## config.mk

```make
export PLATFORM = ihp-sg13g2
export DESIGN_NAME = fetch_unit
export DESIGN_NICKNAME = d
export VERILOG_FILES = /design/src/rtl/fetch_unit.sv
export SDC_FILE = /design/constraint.sdc
export NUM_CORES = 1
export LEC_CHECK = 0
export ABC_AREA = 1
export BUFFER_PORTS_ARGS = -buffer_cell sg13g2_buf_1
export CAP_MARGIN = 30
export CORE_UTILIZATION = 44
export CTS_CLUSTER_SIZE = 5
export DETAILED_ROUTE_END_ITERATION = 16
export PLACE_DENSITY_LB_ADDON = 0.3
export SLEW_MARGIN = 40
export SYNTH_ARGS = -nofsm -noshare
export SYNTH_HDL_FRONTEND = slang
export SYNTH_SLANG_ARGS = --single-unit
```

## constraint.sdc

```tcl
create_clock -name clk -period 1 [get_ports clk]
set_input_delay 0.1 -clock clk [delete_from_list [all_inputs] [get_ports clk]]
set_output_delay 0.1 -clock clk [all_outputs]
set_load 0.02 [all_outputs]
```

## src/rtl/fetch_unit.sv

```systemverilog
// Instruction-fetch stage: owns the PC, buffers the returned word for decode
// behind a valid/ready handshake, and handles redirects and halt.
module fetch_unit #(
    parameter logic [31:0] RESET_PC  = 32'h0000_0000,
    parameter int          ADDR_BITS = 10
) (
    input  logic        clk,
    input  logic        rst,
    output logic [31:0] pc,
    input  logic [31:0] inst_in,
    output logic        if_valid,
    input  logic        if_ready,
    output logic [31:0] if_inst,
    output logic [31:0] if_pc,
    input  logic        redirect_valid,
    input  logic [31:0] redirect_pc,
    input  logic        halt_req,
    output logic        halted,
    output logic        misalign_err
);

    typedef enum logic [1:0] {FETCH, HOLD, HALTED} state_t;

    // Word-aligned and confined to the memory's byte-address range.
    localparam logic [31:0] PC_MASK = 32'((64'd1 << ADDR_BITS) - 64'd1) & ~32'd3;

    state_t      state, state_n;
    logic [31:0] pc_n, if_inst_n, if_pc_n;
    logic        if_valid_n, misalign_n;
    logic        accept, slot_free;

    assign accept    = if_valid & if_ready;
    assign slot_free = !if_valid | if_ready;
    assign halted    = (state == HALTED);

    always_comb begin
        // NOTE: every output of this block gets a default first so no path leaves it unassigned (no latches).
        state_n    = state;
        pc_n       = pc;
        if_valid_n = if_valid;
        if_inst_n  = if_inst;
        if_pc_n    = if_pc;
        misalign_n = 1'b0;
        case (state)
            FETCH, HOLD: begin
                if (redirect_valid) begin
                    pc_n       = redirect_pc & PC_MASK;
                    if_valid_n = 1'b0;
                    misalign_n = |redirect_pc[1:0];
                    state_n    = FETCH;
                end else if (halt_req) begin
                    if (accept) if_valid_n = 1'b0;
                    state_n = HALTED;
                end else if (slot_free) begin
                    if_inst_n  = inst_in;
                    if_pc_n    = pc;
                    if_valid_n = 1'b1;
                    pc_n       = (pc + 32'd4) & PC_MASK;
                    state_n    = FETCH;
                end else begin
                    state_n = HOLD;
                end
            end
            HALTED: begin
                // Only reset leaves HALTED; just drain the buffer once taken.
                if (accept) if_valid_n = 1'b0;
            end
            default: state_n = FETCH;
        endcase
    end

    // NOTE: sequential state uses non-blocking assignments so all registers update together at the edge.
    always_ff @(posedge clk or negedge rst) begin
        if (!rst) begin
            state        <= FETCH;
            pc           <= RESET_PC & PC_MASK;
            if_valid     <= 1'b0;
            if_inst      <= 32'd0;
            if_pc        <= 32'd0;
            misalign_err <= 1'b0;
        end else begin
            state        <= state_n;
            pc           <= pc_n;
            if_valid     <= if_valid_n;
            if_inst      <= if_inst_n;
            if_pc        <= if_pc_n;
            misalign_err <= misalign_n;
        end
    end

endmodule
```

==> metrics, run 1 <==
status complete, no violations; Syn Inst Count 222; clk_skew 0.00840 ns; die area 0.0180 sq mm; DRT iter0 DRCs 94; ANT cells 0; DR pass1 iterations 4; worst-path cell chain nand3_1, nor3_2, nand2_2, nand2_2, nand3_1, nand2b_2, nand2_2; CP max FO 5; Metal4 WL 59 um; Area growth, synth to finish 23.7%; final worst path period share 95.2%; Power Total 0.00738 W; R2R depth 7; Max Fclk 1050 MHz; Ys Warns 1; htree depth 3; fin cells 355; Die Span Y 134 um; WL Metal2 4.72 mm; RSZ-0062 raised after global routing true; max cap viols 0; reg2reg setup slack 0.05 ns; IO buf count 97; Die Width 134 um; Starting Density 46.5%; first-pass GRT wire length 13.1 mm; CP max stage delay 0.21 ns; final worst path period need 0.952 ns; initial antenna violation count 0; Post-Syn Area 0.00434 sq mm; GR peak layer Metal2; Hold Path Class in2reg; I/O pin count 168; Worst path slowest cell dfrbpq_2; # fillers 525; placed cell areas 0.00517 sq mm; Clock Latency Late Sink 0.24 ns; Most Frequent Cell on Critical Path nand2_2; Max VDD drop 15200 uV; Vias 1732; Fin. Hold Viols 0; clock root cell buf_4; Final Max Slew Viols 0; clock-pin slew on the worst setup and hold paths 0.05 ns; clk sinks 52; clock buffer depth 2; endpoints failing setup 0; row cnt 25; Power Density 1370 mW/mm^2; crit path to pc[8]$_DFFE_PN0P_; worst slew pin tran 0.215 ns; synthesis-stage register bit count 52; Metal2 Track Usage GR 17.2%; proportion of layout cells with a drive suffix above 1 10.1%; Metal3 layer usage reported by global route 11.0%; gr ovfl total 0; critical path endpoint category register; Synth Area per Inst 19.6 sq um; Metal4 Usage GRT 0%; FF-to-FF End pc[8]$_DFFE_PN0P_; Pleak 272 nW; pin count of the biggest net entering global routing 9; Final Core Density 57.5%; NumNets Final 422; finished layout cell area 0.00537 sq mm; Post-DRT Antenna Nets 0; CP Buf/Inv Count 0; placer's final routability congestion estimate 0.588; CP startpoint pc[2]$_DFFE_PN0P_; tap cells 0; headroom to the max-slew limit 91.4%; Num CTS Buffers 9; placed cell count 338; vias in the first global route 1907; critical path depth 7; CP Launch Type register; Metal3 wire length 4.22 mm; cell family with most CP delay simple AND/OR/NAND/NOR gates; most frequent cells in the layout buf_1, dfrbpq_1, tielo, mux2_1, inv_1; cts-stage hold buffer count 0; Vias/cell 4.88; reg-to-reg startpoint pc[2]$_DFFE_PN0P_; GRT Total Usage 6.88%; Seq/Total Area, Yosys 58.7%; TritonCTS clock tree done; pins over their fanout limit 0; WS Path Type reg2reg; Yosys cell types 26; CP Data Required Time 1.13 ns; WL per Instance 25.3 um; drt drc 0; Primary FF master, synth dfrbpq_1; most common cell after layout, fill and taps aside buf_1; final hold slack 0.0345 ns; CP Data Arrival Time 1.08 ns; Core ar. 0.00934 sq mm; dpl hpwl 7.48 mm; Routed WL 8.99 mm
-- tightest hold or removal path: stages --
cell and delay, ns:
buf_1 0.05, nor2_1 0.05, nor2_1 0.04
-- sequential cells by signal, summed over array words and instances (netlist names) --
signal,flops
if_inst,32
if_pc,8
pc,8
state,2
if_valid,1
misalign_err,1
-- power by group --
| part | switching (W) | total, W | internal, W |
|---|---|---|---|
| clock network | 0.000447 | 0.000791 | 0.000344 |
| registers | 0.000320 | 0.00443 | 0.00411 |
| logic | 0.00130 | 0.00215 | 0.000854 |
-- metrics by stage --
| stage | TNS [ns] | setup WS [ns] |
|---|---|---|
| 2_1_floorplan | 0 | 0.0675 |
| 6_report | 0 | 0.0484 |
| 5_1_grt | -0.105 | -0.0470 |
| 4_1_cts | 0 | 0.0153 |
| 3_5_place_dp | 0 | 0.0373 |
| 3_3_place_gp | 0 | 0.0427 |
-- Yosys cell counts (2+ instances only) --
cell	n	area, sq um
dfrbpq_1	52	2550
nand2b_2	2	29.0
o21ai_1	10	90.7
nand2_2	2	21.8
nand2_1	16	116
a22oi_1	6	65.1
nor2_1	9	65.3
a21oi_1	5	45.4
mux2_1	34	617
nor3_1	2	18.1
a21o_1	3	38.1
inv_1	12	65.3
buf_1	49	356
nand3_1	4	36.3
a21oi_2	2	29.0
nor3_2	2	32.7
buf_8	3	70.8
-- layout make-up --
cell class / count / area (sq um) / area share (%)
inverter: 14 / 83.5 / 1.55
multi-input combinational: 101 / 1260 / 23.5
tie: 48 / 348 / 6.49
sequential: 52 / 2550 / 47.5
clock buffer: 9 / 131 / 2.43
timing repair buffer: 127 / 973 / 18.1
clock inverter: 4 / 21.8 / 0.405
-- logic make-up (layout without fill, tap and decap cells) --
family / Yosys count / after routing / synth area share (%)
compound gates: 26 / 26 / 6.18
buf+inv: 68 / 154 / 12.3
simple gates: 40 / 40 / 8.02
other cells: 1 / 48 / 0.167
mux: 35 / 35 / 14.7
flops: 52 / 52 / 58.7
-- per-layer routing --
layer | vias up | part of all wire, %
Metal1 | 948 | -
Metal2 | 770 | 52
Metal3 | 14 | 47
Metal4 | 0 | 0.66
Metal5 | - | 0
-- how the worst min path moves through the flow --
stage / depth (start not counted) / end / slack, ns / startpoint
floorplan: 0 / if_inst[0]$_DFFE_PN0P_ / 0.20 / rst
global placement: 2 / if_pc[3]$_DFFE_PN0P_ / 0.28 / if_pc[3]$_DFFE_PN0P_
detailed placement: 2 / if_pc[6]$_DFFE_PN0P_ / 0.28 / if_pc[6]$_DFFE_PN0P_
CTS: 3 / misalign_err$_DFF_PN0_ / 0.02 / redirect_pc[1]
global route: 2 / if_inst[25]$_DFFE_PN0P_ / 0.009 / inst_in[25]
finish: 3 / misalign_err$_DFF_PN0_ / 0.03 / redirect_pc[1]
-- what timing repair did --
item | CTS | global route
setup buffers | 0 | 4
resized for setup | 0 | 6
endpoints found under the setup margin | 0 | 34
No activity file was read; power rests on OpenSTA's default activity.
==> inputs of run 2 (changes only) <==
--- a/config.mk
+++ b/config.mk
@@ -7,8 +7,9 @@
 export LEC_CHECK = 0
 export ABC_AREA = 1
 export BUFFER_PORTS_ARGS = -buffer_cell sg13g2_buf_1
-export CAP_MARGIN = 30
-export CORE_UTILIZATION = 44
+export CAP_MARGIN = 20
+export CORE_MARGIN = 25
+export CORE_UTILIZATION = 48
 export CTS_CLUSTER_SIZE = 5
 export DETAILED_ROUTE_END_ITERATION = 16
 export PLACE_DENSITY_LB_ADDON = 0.3
==> constraint.sdc (replaced) <==
create_clock -name clk -period 1.2 [get_ports clk]
set_input_delay 0.12 -clock clk [delete_from_list [all_inputs] [get_ports clk]]
set_output_delay 0.12 -clock clk [all_outputs]
set_load 0.02 [all_outputs]
==> metrics, run 2 (synthesis gave the netlist of run 1 again) <==
biggest regs if_inst (32), if_pc (8), pc (8) (unchanged); I/O pin count 168 (unchanged); proportion of layout cells with a drive suffix above 1 8.14% (was 10.1%); DRT iter0 DRCs 47 (was 94); CP Data Arrival Time 1.17 ns (was 1.08 ns); placed cell areas 0.00510 sq mm (was 0.00517 sq mm); CP startpoint if_valid$_DFFE_PN0P_ (was pc[2]$_DFFE_PN0P_); Max Fclk 947 MHz (was 1050 MHz); row cnt 24 (was 25); fin cells 344 (was 355); clock root cell buf_4 (unchanged); clock-pin slew on the worst setup and hold paths 0.05 ns (about the same); Reg area 0.00255 sq mm (about the same); die area 0.0211 sq mm (was 0.0180 sq mm); critical path endpoint category register (unchanged); Top reg by flops if_inst (unchanged); gr ovfl total 0 (unchanged); dpl hpwl 8.58 mm (was 7.48 mm); tap cells 0 (unchanged); vias in the first global route 1931 (was 1907); Die Span Y 145 um (was 134 um); clk_skew 0.00378 ns (was 0.00840 ns); Metal4 WL 42 um (was 59 um); most common cell after layout, fill and taps aside buf_1 (unchanged); finished layout cell area 0.00526 sq mm (was 0.00537 sq mm); Fin. Hold Viols 0 (unchanged); R2R depth 6 (was 7); Starting Density 50.6% (was 46.5%); Area growth, synth to finish 21.1% (was 23.7%); Power Density 1160 mW/mm^2 (was 1370 mW/mm^2); Hold Path Class in2reg (unchanged); GRT Total Usage 6.36% (was 6.88%); hold path depth 3 (unchanged); Pleak 231 nW (was 272 nW); reg-to-reg startpoint if_valid$_DFFE_PN0P_ (was pc[2]$_DFFE_PN0P_); most frequent cells in the layout buf_1, dfrbpq_1, tielo, mux2_1 (was buf_1, dfrbpq_1, tielo, mux2_1, inv_1); Max Used Layer Metal5 (was Metal4); IO buf count 97 (unchanged); # fillers 452 (was 525); WL Metal2 4.73 mm (was 4.72 mm); WS Path Type reg2reg (unchanged); clk sinks 52 (unchanged); NumNets Final 411 (was 422); CP Launch Type register (unchanged); CP Data Required Time 1.32 ns (was 1.13 ns); max reg flops 32 (unchanged); ANT cells 0 (unchanged); DR pass1 iterations 4 (unchanged); Setup WS pre-CTS -0.0109 ns (was 0.0373 ns); drt drc 0 (unchanged); final worst path period need 1.06 ns (was 0.952 ns); placer's final routability congestion estimate 0.557 (was 0.588); Post-DRT Antenna Nets 0 (unchanged); Vias/cell 4.97 (was 4.88); endpoints failing setup 0 (unchanged); Routed WL 9.91 mm (was 8.99 mm); Vias 1709 (was 1732); Final Max Slew Viols 0 (unchanged); RSZ-0062 raised after global routing false (was true); Clock Latency Late Sink 0.23 ns (was 0.24 ns); WL per Instance 28.8 um (was 25.3 um); final worst path period share 88.0% (was 95.2%); clock buffer depth 2 (unchanged); Metal3 wire length 5.13 mm (was 4.22 mm); first-pass GRT wire length 14.4 mm (was 13.1 mm); multi-input logic area 0.00125 sq mm (was 0.00126 sq mm); status complete, no violations (unchanged); worst slew pin tran 0.216 ns (was 0.215 ns); Worst Slack Setup Final 0.144 ns (was 0.0484 ns); hold_sp redirect_pc[2] (was redirect_pc[1]); Num CTS Buffers 9 (unchanged); Max VDD drop 10100 uV (was 15200 uV); htree depth 3 (unchanged); pins over their fanout limit 0 (unchanged); placed cell count 331 (was 338); initial antenna violation count 0 (unchanged); postcts setup bufs 0 (unchanged); Die Width 145 um (was 134 um); Power Total 0.00610 W (was 0.00738 W); CP max FO 8 (was 5); pin count of the biggest net entering global routing 9 (unchanged); max cap viols 0 (unchanged); Core ar. 0.00858 sq mm (was 0.00934 sq mm); headroom to the max-slew limit 91.4% (about the same); TritonCTS clock tree done (unchanged)
## run 2: changes by cell type in the layout (fill, tap and decap cells not counted), sizes merged
cell and delta:
buf -11
## run 2: layout make-up
cell class                      instances  area share [%]
Multi-Input combinational cell        101            23.9
Inverter                               14            1.59
Tie cell                               48            6.63
Sequential cell                        52            48.5
Timing Repair Buffer                  116            16.6
Clock inverter                          4           0.414
Clock buffer                            9            2.49
## run 2: path summary, 6_finish.rpt
path | end | slack, ns
max | if_pc[4]$_DFFE_PN0P_ | 0.14
min | pc[2]$_DFFE_PN0P_ | 0.06
max reg2reg | if_pc[4]$_DFFE_PN0P_ | 0.14
min reg2reg | if_pc[6]$_DFFE_PN0P_ | 0.29
max in group asynchronous | if_valid$_DFFE_PN0P_ | 0.69
min in group asynchronous | pc[7]$_DFFE_PN0P_ | 0.13
## run 2: routing by layer
| metal | global-route usage (%) | vias up |
|---|---|---|
| Metal1 | - | 927 |
| Metal2 | 14.2 | 762 |
| Metal3 | 11.5 | 18 |
| Metal4 | 0 | 2 |
| Metal5 | 0 | - |
## run 2: per-stage QoR
stage,hold WS [ns],TNS (ns),utilization [%]
after detailed placement,0.280,-0.0109,59.5
after CTS,0.0444,0,61.3
final,0.0561,0,61.3
after global placement,0.278,0,59.4
after global routing,0.0440,0,61.3
after floorplan,0.217,0,-
## run 2: timing repair
action,4_1_cts,5_1_grt
hold buffers,0,0
resized for setup,1,1
endpoints found under the setup margin,6,2
## run 2: critical path, cell delays in order, from the launching register on
cell and delay [ns]:
dfrbpq_1 0.21, nand2b_2 0.09, nand2_1 0.08, buf_2 0.12, buf_2 0.10, buf_2 0.14, mux2_2 0.20
## run 2: power breakdown
part / switching (W) / internal [W]
logic: 0.00109 / 0.000672
clock network: 0.000354 / 0.000286
registers: 0.000283 / 0.00342
total: 0.00172 / 0.00438
==> inputs of run 3 (changes only) <==
--- a/config.mk
+++ b/config.mk
@@ -8,8 +8,9 @@
 export ABC_AREA = 1
 export BUFFER_PORTS_ARGS = -buffer_cell sg13g2_buf_1
 export CAP_MARGIN = 20
+export CORE_ASPECT_RATIO = 0.7
 export CORE_MARGIN = 25
-export CORE_UTILIZATION = 48
+export CORE_UTILIZATION = 35
 export CTS_CLUSTER_SIZE = 5
 export DETAILED_ROUTE_END_ITERATION = 16
 export PLACE_DENSITY_LB_ADDON = 0.3
==> metrics, run 3 (synthesis gave the netlist of run 1 again) <==
status complete, no violations (unchanged); Power Total 0.00610 W (about the same); RSZ-0062 raised after global routing false (unchanged); vias in the first global route 1922 (was 1931); Reg area 0.00255 sq mm (unchanged); pins over their fanout limit 0 (unchanged); DRT iter0 DRCs 100 (was 47); first-pass GRT wire length 14.2 mm (was 14.4 mm); Starting Density 36.1% (was 50.6%); WL per Instance 28.8 um (about the same); sw power 0.00172 W (about the same); Worst Slack Setup Final 0.115 ns (was 0.144 ns); max cap viols 0 (unchanged); proportion of layout cells with a drive suffix above 1 7.51% (was 8.14%); final worst path period share 90.4% (was 88.0%); tap cells 0 (unchanged); most common cell after layout, fill and taps aside buf_1 (unchanged); Top reg by flops if_inst (unchanged); finished layout cell area 0.00529 sq mm (was 0.00526 sq mm); Vias 1692 (was 1709); cts-stage hold buffer count 0 (unchanged); drt drc 0 (unchanged); Setup TNS 0 ns (unchanged); endpoints failing setup 0 (unchanged); clock buffer depth 2 (unchanged); biggest regs if_inst (32), if_pc (8), pc (8) (unchanged); multi-input logic area 0.00125 sq mm (unchanged); gr ovfl total 0 (unchanged); placed cell count 333 (was 331); PostCTS Resize Cnt 0 (was 1); row cnt 24 (unchanged); Vias/cell 4.89 (was 4.97); Die Span Y 143 um (was 145 um); die area 0.0262 sq mm (was 0.0211 sq mm); clock root cell buf_4 (unchanged); Num CTS Buffers 9 (unchanged); IO buf count 97 (unchanged); Gate power share 28.7% (was 28.8%); Routed WL 9.97 mm (was 9.91 mm); pin count of the biggest net entering global routing 9 (unchanged); initial antenna violation count 0 (unchanged); Setup WS pre-CTS 0.0644 ns (was -0.0109 ns); part of the power in registers 60.8% (was 60.7%); Final Max Slew Viols 0 (unchanged); most frequent cells in the layout buf_1, dfrbpq_1, tielo, mux2_1 (unchanged); max reg flops 32 (unchanged); critical path endpoint category register (unchanged); placed cell areas 0.00513 sq mm (was 0.00510 sq mm); Core ar. 0.0120 sq mm (was 0.00858 sq mm); Sw Share 28.2% (about the same); clk sinks 52 (unchanged); htree depth 3 (unchanged); proportion of power drawn by the clock network 10.5% (about the same); TritonCTS clock tree done (unchanged); Max VDD drop 7520 uV (was 10100 uV); Power Density 1150 mW/mm^2 (was 1160 mW/mm^2); worst slew pin tran 0.233 ns (was 0.216 ns); # fillers 736 (was 452); CP Data Required Time 1.32 ns (about the same); CP Data Arrival Time 1.20 ns (was 1.17 ns); WS Path Type reg2reg (unchanged); CP max FO 8 (unchanged); clock-pin slew on the worst setup and hold paths 0.05 ns (about the same); Hold Path Class in2reg (unchanged); GRT Total Usage 5.13% (was 6.36%); I/O pin count 168 (unchanged); Clock Latency Late Sink 0.24 ns (was 0.23 ns); placer's final routability congestion estimate 0.544 (was 0.557); CP Launch Type register (unchanged); Post-DRT Antenna Nets 0 (unchanged); fin cells 346 (was 344); Die Width 183 um (was 145 um); NumNets Final 413 (was 411); final worst path period need 1.08 ns (was 1.06 ns); ANT cells 0 (unchanged); Area growth, synth to finish 21.8% (was 21.1%); Max Fclk 922 MHz (was 947 MHz); Pleak 443 nW (was 231 nW); postcts setup bufs 0 (unchanged); clk_skew 0.00527 ns (was 0.00378 ns); DR pass1 iterations 4 (unchanged); headroom to the max-slew limit 90.7% (was 91.4%); Pint 0.00438 W (about the same); dpl hpwl 8.52 mm (was 8.58 mm); Fin. Hold Viols 0 (unchanged)
[run 3: changes by cell type in the layout (fill, tap and decap cells not counted)]
cell	delta
buf_1	+4
buf_2	-4
buf_4	+1
buf_8	+1
[run 3: worst paths after layout]
path	startpoint	depth (start not counted)	to	slack, ns
setup / recovery	state[1]$_DFFE_PN0N_	5	if_inst[5]$_DFFE_PN0P_	0.12
hold / removal	redirect_pc[1]	3	misalign_err$_DFF_PN0_	0.06
setup reg to reg	state[1]$_DFFE_PN0N_	5	if_inst[5]$_DFFE_PN0P_	0.12
hold reg to reg	if_pc[2]$_DFFE_PN0P_	2	if_pc[2]$_DFFE_PN0P_	0.29
max in group asynchronous	rst	5	if_pc[7]$_DFFE_PN0P_	0.56
min in group asynchronous	rst	1	pc[6]$_DFFE_PN0P_	0.11
[run 3: layer usage]
| layer | wire length (um) | share of wire, % | up-vias | track usage [%] |
|---|---|---|---|---|
| Metal1 | - | - | 932 | - |
| Metal2 | 5040 | 51 | 750 | 11.9 |
| Metal3 | 4900 | 49 | 10 | 8.94 |
| Metal4 | 37 | 0.37 | 0 | 0 |
| Metal5 | 0 | 0 | - | 0 |
[run 3: stage by stage]
step,hold WS (ns),utilization (%)
floorplan,0.217,-
global placement,0.276,42.7
detailed placement,0.282,42.7
CTS,0.0508,44.0
global route,0.0294,44.0
finish,0.0613,44.0
[run 3: power by group through the flow]
stage / combinational (W) / sequential (W) / clock (W)
2_1_floorplan: 0.000677 / 0.00416 / 0
3_3_place_gp: 0.00179 / 0.00373 / 0
3_5_place_dp: 0.00180 / 0.00375 / 0
4_1_cts: 0.00180 / 0.00372 / 0.000669
5_1_grt: 0.00194 / 0.00379 / 0.000740
6_report: 0.00175 / 0.00371 / 0.000639
[run 3: final cells by class]
cell class | instances | area share (%)
clock inverter | 4 | 0.412
timing repair buffer | 118 | 17.1
inverter | 14 | 1.58
clock buffer | 9 | 2.47
multi-input combinational | 101 | 23.7
sequential | 52 | 48.2
tie | 48 | 6.59
[run 3: worst max-delay path, cell delays in order (launching register included)]
cell,delay (ns)
dfrbpq_1,0.22
nor3_2,0.11
nand2_1,0.14
buf_8,0.13
buf_1,0.18
mux2_1,0.18
